==> config.mk <==
export PLATFORM = ihp-sg13g2
export DESIGN_NAME = cpu_clock_gen
export DESIGN_NICKNAME = d
export VERILOG_FILES = /design/src/rtl/cpu_clock_gen.sv
export SDC_FILE = /design/constraint.sdc
export NUM_CORES = 1
export LEC_CHECK = 0
export ABC_AREA = 1
export CAP_MARGIN = 10
export CORE_MARGIN = 20
export CORE_UTILIZATION = 45
export DETAILED_ROUTE_END_ITERATION = 8
export DONT_BUFFER_PORTS = 1
export GPL_ROUTABILITY_DRIVEN = 1
export MAX_ROUTING_LAYER = Metal4
export PLACE_DENSITY_LB_ADDON = 0.25
export SLEW_MARGIN = 20
export SYNTH_ARGS = -nofsm -noshare
export SYNTH_HDL_FRONTEND = slang
export SYNTH_SLANG_ARGS = --single-unit
==> constraint.sdc <==
create_clock -name sys_clk -period 3.5 [get_ports sys_clk]
set_input_delay 0.175 -clock sys_clk [delete_from_list [all_inputs] [get_ports sys_clk]]
set_output_delay 0.175 -clock sys_clk [all_outputs]
set_load 0.005 [all_outputs]
==> src/rtl/cpu_clock_gen.sv <==
// cpu_clock_gen: CPU clock source for the 8-bit core.
// Produces cpu_clk as a free-running divided clock (auto mode) or as single
// manual steps (manual mode), with debounced buttons, a runtime divider and
// a latched halt. cpu_clk_en marks the sys_clk cycle in which cpu_clk rises.

module cpu_clock_gen #(
    parameter int DIV_WIDTH        = 24,
    parameter int DEBOUNCE_CYCLES  = 270000,
    parameter int STEP_HIGH_CYCLES = 1350000
) (
    input  logic                 sys_clk,
    input  logic                 rst_i,
    input  logic                 mode_btn,
    input  logic                 step_btn,
    input  logic                 halt_i,
    input  logic [DIV_WIDTH-1:0] div_i,
    output logic                 cpu_clk,
    output logic                 cpu_clk_en,
    output logic                 mode_o,
    output logic                 halted_o
);

    // Debounce counter only needs to reach DEBOUNCE_CYCLES-1.
    localparam int DEB_W = (DEBOUNCE_CYCLES > 1) ? $clog2(DEBOUNCE_CYCLES) : 1;
    localparam logic [DEB_W-1:0] DEB_LAST = DEB_W'(DEBOUNCE_CYCLES - 1);

    // Manual high-phase counter only needs to reach STEP_HIGH_CYCLES-1.
    localparam int STEP_W = (STEP_HIGH_CYCLES > 1) ? $clog2(STEP_HIGH_CYCLES) : 1;
    localparam logic [STEP_W-1:0] STEP_LAST = STEP_W'(STEP_HIGH_CYCLES - 1);

    // Bit positions of the two buttons inside the shared button vectors.
    localparam int MODE_IDX = 0;
    localparam int STEP_IDX = 1;

    typedef enum logic [0:0] {
        ST_IDLE = 1'b0,
        ST_HIGH = 1'b1
    } step_state_t;

    // Button path state (bit MODE_IDX = mode button, bit STEP_IDX = step button).
    logic [1:0]       btn_raw;
    logic [1:0]       sync1_q;
    logic [1:0]       sync2_q;
    logic [1:0]       level_q;
    logic [1:0]       level_d_q;
    logic [1:0]       press_q;
    logic [DEB_W-1:0] deb_cnt_q [2];

    logic mode_press;
    logic step_press;

    // Clock generator state.
    logic                 mode_q;
    logic                 pend_q;
    logic                 halt_q;
    logic                 clk_q;
    logic                 en_q;
    logic [DIV_WIDTH-1:0] div_cnt_q;
    logic [STEP_W-1:0]    step_cnt_q;
    step_state_t          state_q;

    // Next-state values.
    logic                 mode_next;
    logic                 pend_next;
    logic                 clk_next;
    logic                 en_next;
    logic [DIV_WIDTH-1:0] div_cnt_next;
    logic [STEP_W-1:0]    step_cnt_next;
    step_state_t          state_next;
    logic [DIV_WIDTH-1:0] div_last;
    logic                 halt_block;

    assign btn_raw    = {step_btn, mode_btn};
    assign mode_press = press_q[MODE_IDX];
    assign step_press = press_q[STEP_IDX];

    // Synchronise both buttons, debounce their levels and emit one-cycle press pulses.
    always_ff @(posedge sys_clk or negedge rst_i) begin
        if (!rst_i) begin
            sync1_q   <= '0;
            sync2_q   <= '0;
            level_q   <= '0;
            level_d_q <= '0;
            press_q   <= '0;
            for (int i = 0; i < 2; i++) begin
                deb_cnt_q[i] <= '0;
            end
        end else begin
            sync1_q   <= btn_raw;
            sync2_q   <= sync1_q;
            level_d_q <= level_q;
            press_q   <= level_q & ~level_d_q;
            for (int i = 0; i < 2; i++) begin
                if (sync2_q[i] != level_q[i]) begin
                    if (deb_cnt_q[i] == DEB_LAST) begin
                        level_q[i]   <= sync2_q[i];
                        deb_cnt_q[i] <= '0;
                    end else begin
                        deb_cnt_q[i] <= deb_cnt_q[i] + DEB_W'(1);
                    end
                end else begin
                    deb_cnt_q[i] <= '0;
                end
            end
        end
    end

    // Decide the next clock level, mode, counters and manual-step state.
    always_comb begin
        mode_next     = mode_q;
        pend_next     = pend_q ^ mode_press;
        clk_next      = clk_q;
        div_cnt_next  = div_cnt_q;
        step_cnt_next = step_cnt_q;
        state_next    = state_q;
        halt_block    = halt_q | halt_i;
        div_last      = (div_i == '0) ? '0 : div_i - DIV_WIDTH'(1);

        if (pend_next && !clk_q) begin
            // A pending mode change is only applied while cpu_clk is low,
            // so a high phase is never cut short by switching modes.
            mode_next     = ~mode_q;
            pend_next     = 1'b0;
            div_cnt_next  = '0;
            step_cnt_next = '0;
            state_next    = ST_IDLE;
        end else if (!mode_q) begin
            if (div_cnt_q >= div_last) begin
                div_cnt_next = '0;
                if (clk_q) begin
                    clk_next = 1'b0;
                end else if (!halt_block) begin
                    clk_next = 1'b1;
                end
            end else begin
                div_cnt_next = div_cnt_q + DIV_WIDTH'(1);
            end
        end else begin
            case (state_q)
                ST_IDLE: begin
                    if (step_press && !halt_block) begin
                        state_next    = ST_HIGH;
                        clk_next      = 1'b1;
                        step_cnt_next = '0;
                    end
                end
                ST_HIGH: begin
                    if (step_cnt_q == STEP_LAST) begin
                        state_next    = ST_IDLE;
                        clk_next      = 1'b0;
                        step_cnt_next = '0;
                    end else begin
                        step_cnt_next = step_cnt_q + STEP_W'(1);
                    end
                end
                default: begin
                    state_next = ST_IDLE;
                    clk_next   = 1'b0;
                end
            endcase
        end

        en_next = clk_next & ~clk_q;
    end

    // Register the clock, its rise strobe, mode, halt latch and counters.
    always_ff @(posedge sys_clk or negedge rst_i) begin
        if (!rst_i) begin
            mode_q     <= 1'b0;
            pend_q     <= 1'b0;
            halt_q     <= 1'b0;
            clk_q      <= 1'b0;
            en_q       <= 1'b0;
            div_cnt_q  <= '0;
            step_cnt_q <= '0;
            state_q    <= ST_IDLE;
        end else begin
            mode_q     <= mode_next;
            pend_q     <= pend_next;
            halt_q     <= halt_q | halt_i;
            clk_q      <= clk_next;
            en_q       <= en_next;
            div_cnt_q  <= div_cnt_next;
            step_cnt_q <= step_cnt_next;
            state_q    <= state_next;
        end
    end

    assign cpu_clk    = clk_q;
    assign cpu_clk_en = en_q;
    assign mode_o     = mode_q;
    assign halted_o   = halt_q & ~clk_q;

endmodule

==> results.sh <==
export IMPL_status="finished with violations"
export IMPL_violations="hold timing, fanout limit"
export IMPL_vias_per_cell=5.93
export IMPL_power_frac_comb_pct=5.0
export IMPL_layout_common_cells="inv_1, nor2_1, dfrbpq_1, nand2_1, nor3_1"
export IMPL_wl_metal2_mm=8.18
export IMPL_area_delta_synth_final_pct=7.63
export IMPL_slew_headroom_pct=85.8
export IMPL_p_int_mw=2.33
export IMPL_layout_drive_gt1_share_pct=11.4
export IMPL_top_usage_layer="Metal2"
export IMPL_synth_cell_types=32
export IMPL_p_switching_mw=0.444
export IMPL_synth_ff_type="dfrbpq_1"
export IMPL_peakVddDrop_uv=4000
export IMPL_use_metal3_pct=9.50
export IMPL_nets=763
export IMPL_finalSetupViolations=0
export IMPL_ant_nets=0
export IMPL_die_h_microns=190
export IMPL_crit_reg2reg_launch="div_cnt_q[1]"
export IMPL_cts_resized=0
export IMPL_dp_hpwl_mm=11.4
export IMPL_diodes=0
export IMPL_clock_skew_ns=0.00513
export IMPL_grt_use_total_pct=8.32
export IMPL_clockPowerShare_pct=37.2
export IMPL_metal3_length_mm=6.84
export IMPL_ys_seq_area_share_pct=48.2
export IMPL_drt_wl_total_mm=15.3
export IMPL_first_global_vias=4527
export IMPL_seq_power_share_pct=57.8
export IMPL_io_pin_count=33
export IMPL_avgSynthCellArea_sq_um=14.1
export IMPL_crit_fanout=7
export IMPL_wl_metal4_microns=258
export IMPL_switching_share_pct=16.0
export IMPL_yosysWarnings=1
export IMPL_cts_num_sinks=99
export IMPL_ys_ff_latch=99
export IMPL_grt_pass1_wl_mm=26.2
export IMPL_drcViolationCount=0
export IMPL_grt_overflow=0
export IMPL_yosysTopAreaCell="dfrbpq_1"
export IMPL_synth_nets=741
export IMPL_crit_required_ns=3.67
export IMPL_synthTopCellsByArea="dfrbpq_1, nor2_1, inv_1, nand2_1, nor3_1"
export IMPL_crit_type="primary input to register"
export IMPL_path_clk_slew_ns=0.03
export IMPL_cts_tree="built"
export IMPL_final_max_slew_violation_count=0
export IMPL_period_needed_ns=2.48
export IMPL_timing_hold_ws_ns=-0.00809
export IMPL_critPathLaunch="div_i[0]"
export IMPL_hold_viol=18
export IMPL_final_common_cell="inv_1"
export IMPL_core_region_area_sq_um=21400
export IMPL_period_share_pct=70.9
export IMPL_grt_antenna_before_repair=0
export IMPL_use_metal2_pct=15.1
export IMPL_crit_arrival_ns=2.66
export IMPL_root_buffer="buf_8"
export IMPL_yosys_area_top_type_share_pct=48.2
export IMPL_avgRoutedWirePerCell_microns=20.5
export IMPL_num_vias=4420
export IMPL_gp_congestion=0.594
export IMPL_power_density_nw_per_um2=256
export IMPL_rsz0062_at_grt="false"
export IMPL_final_setup_tns_ns=0
export IMPL_dieWidth_microns=190
export IMPL_use_metal4_pct=0
export IMPL_tightest_slew_ns=0.357
export IMPL_syn_area_sq_um=10100
export IMPL_grt_max_degree=100
export IMPL_fmax_mhz=403
export IMPL_htree_levels=4
export IMPL_critPathLaunchType="primary input"
export IMPL_num_rows=38
export IMPL_end_kind="register"
export IMPL_numCtsBuffers=17
export IMPL_first_iter_violations=148
export IMPL_taps=0
export IMPL_maxCapViolCount=0
export IMPL_netlist_instances=712
export IMPL_clock_path_buffers=2
export IMPL_drt_pass1_iterations=4
export IMPL_hold_class="primary input to async pin"
export IMPL_clkLatencyLatePin_ns=0.29
export IMPL_initial_core_util_pct=46.9
export IMPL_port_buffers=0
export IMPL_die_area_sq_um=35900
export IMPL_fanout_violations=1
export IMPL_p_leak_nw=715
final cells by class:
cell class                 count  area [sq um]
fill                        1225         10600
sequential                    99          4850
multi-input combinational    473          4320
clock buffer                  17           749
inverter                     132           740
timing repair buffer          11          98.0
clock inverter                13          70.8
final timing paths:
check	end	cells past startpoint	slack, ns
max	div_cnt_q[9]	26	1.02
min	deb_cnt_q[29]	0	-0.008
max reg2reg	div_cnt_q[22]	26	1.10
min reg2reg	sync2_q[0]	0	0.19
max in group asynchronous	cpu_clk	0	3.45
min in group sys_clk	halt_q	2	0.02
power by group through the flow:
stage	combinational, mW	sequential, mW	clock [mW]
after global placement	0.135	1.62	0
final	0.138	1.60	1.03
after floorplan	0.118	1.61	0
after global routing	0.159	1.61	1.09
after detailed placement	0.137	1.62	0
after CTS	0.139	1.60	1.05
layer usage:
| layer | up-vias | share of wire [%] |
|---|---|---|
| Metal5 | - | 0 |
| Metal4 | 0 | 1.7 |
| Metal3 | 66 | 45 |
| Metal2 | 1959 | 54 |
| Metal1 | 2395 | - |
Yosys cell counts (8+ instances only):
library cell  number
nand3_1           27
nor3_1            60
nor3_2            21
nand2_2           10
o21ai_1           28
inv_1            122
a21oi_1           26
inv_2              9
nand4_1            8
nor2b_1            8
nor4_1            11
dfrbpq_1          99
nor2_1           127
nor2_2            17
nand2_1           84
flip-flops by register name (all words and copies together) (netlist names):
signal and cells:
halt_q 1, sync2_q 2, cpu_clk 1, level_q 2, sync1_q 2, step_cnt_q 21, mode_o 1, div_cnt_q 24
cpu_clk_en 1, press_q 2, level_d_q 2, deb_cnt_q 38, state_q 1, pend_q 1
cells by family after synthesis:
| kind of cell | after synthesis | share of synthesized area (%) |
|---|---|---|
| compound gates | 68 | 6.62 |
| xor+xnor | 10 | 1.44 |
| buf+inv | 140 | 8.85 |
| flops | 99 | 48.2 |
| mux | 2 | 0.361 |
| simple gates | 393 | 34.5 |
metrics by stage:
stage / total power, mW / worst slack [ns] / area (sq um) / instances / util (%)
detailed placement: 1.75 / 0.691 / 9980 / 713 / 46.5
global placement: 1.75 / 0.848 / 9980 / 713 / 46.5
global route: 2.86 / 0.688 / 10800 / 745 / 50.5
floorplan: 1.73 / 1.46 / 10100 / 712 / -
CTS: 2.79 / 1.02 / 10800 / 745 / 50.5
finish: 2.77 / 1.02 / 10800 / 745 / 50.5
what timing repair did:
| action | in CTS | in global routing |
|---|---|---|
| setup buffers | 0 | 0 |
| endpoints found under the setup margin | 0 | 0 |
| hold endpoints to repair | 2 | 0 |
| hold buffers | 2 | 0 |
worst max-delay path, cell delays in order:
cell,delay [ns]
nor3_2,0.08
nand4_1,0.24
nor2b_2,0.14
inv_2,0.05
nor2b_2,0.09
nand2_2,0.09
nor2_2,0.07
inv_2,0.06
nor2_2,0.16
inv_4,0.06
buf_1,0.13
o21ai_1,0.07
inv_1,0.07
nand2_1,0.06
nand2b_1,0.08
nor4_2,0.09
nand2_1,0.07
nand2_1,0.04
nand2_1,0.05
nand2_1,0.05
nand2_2,0.06
nand2_1,0.04
a21o_1,0.21
buf_1,0.19
buf_1,0.19
nor3_2,0.06
(Power assumes the default switching activity.)
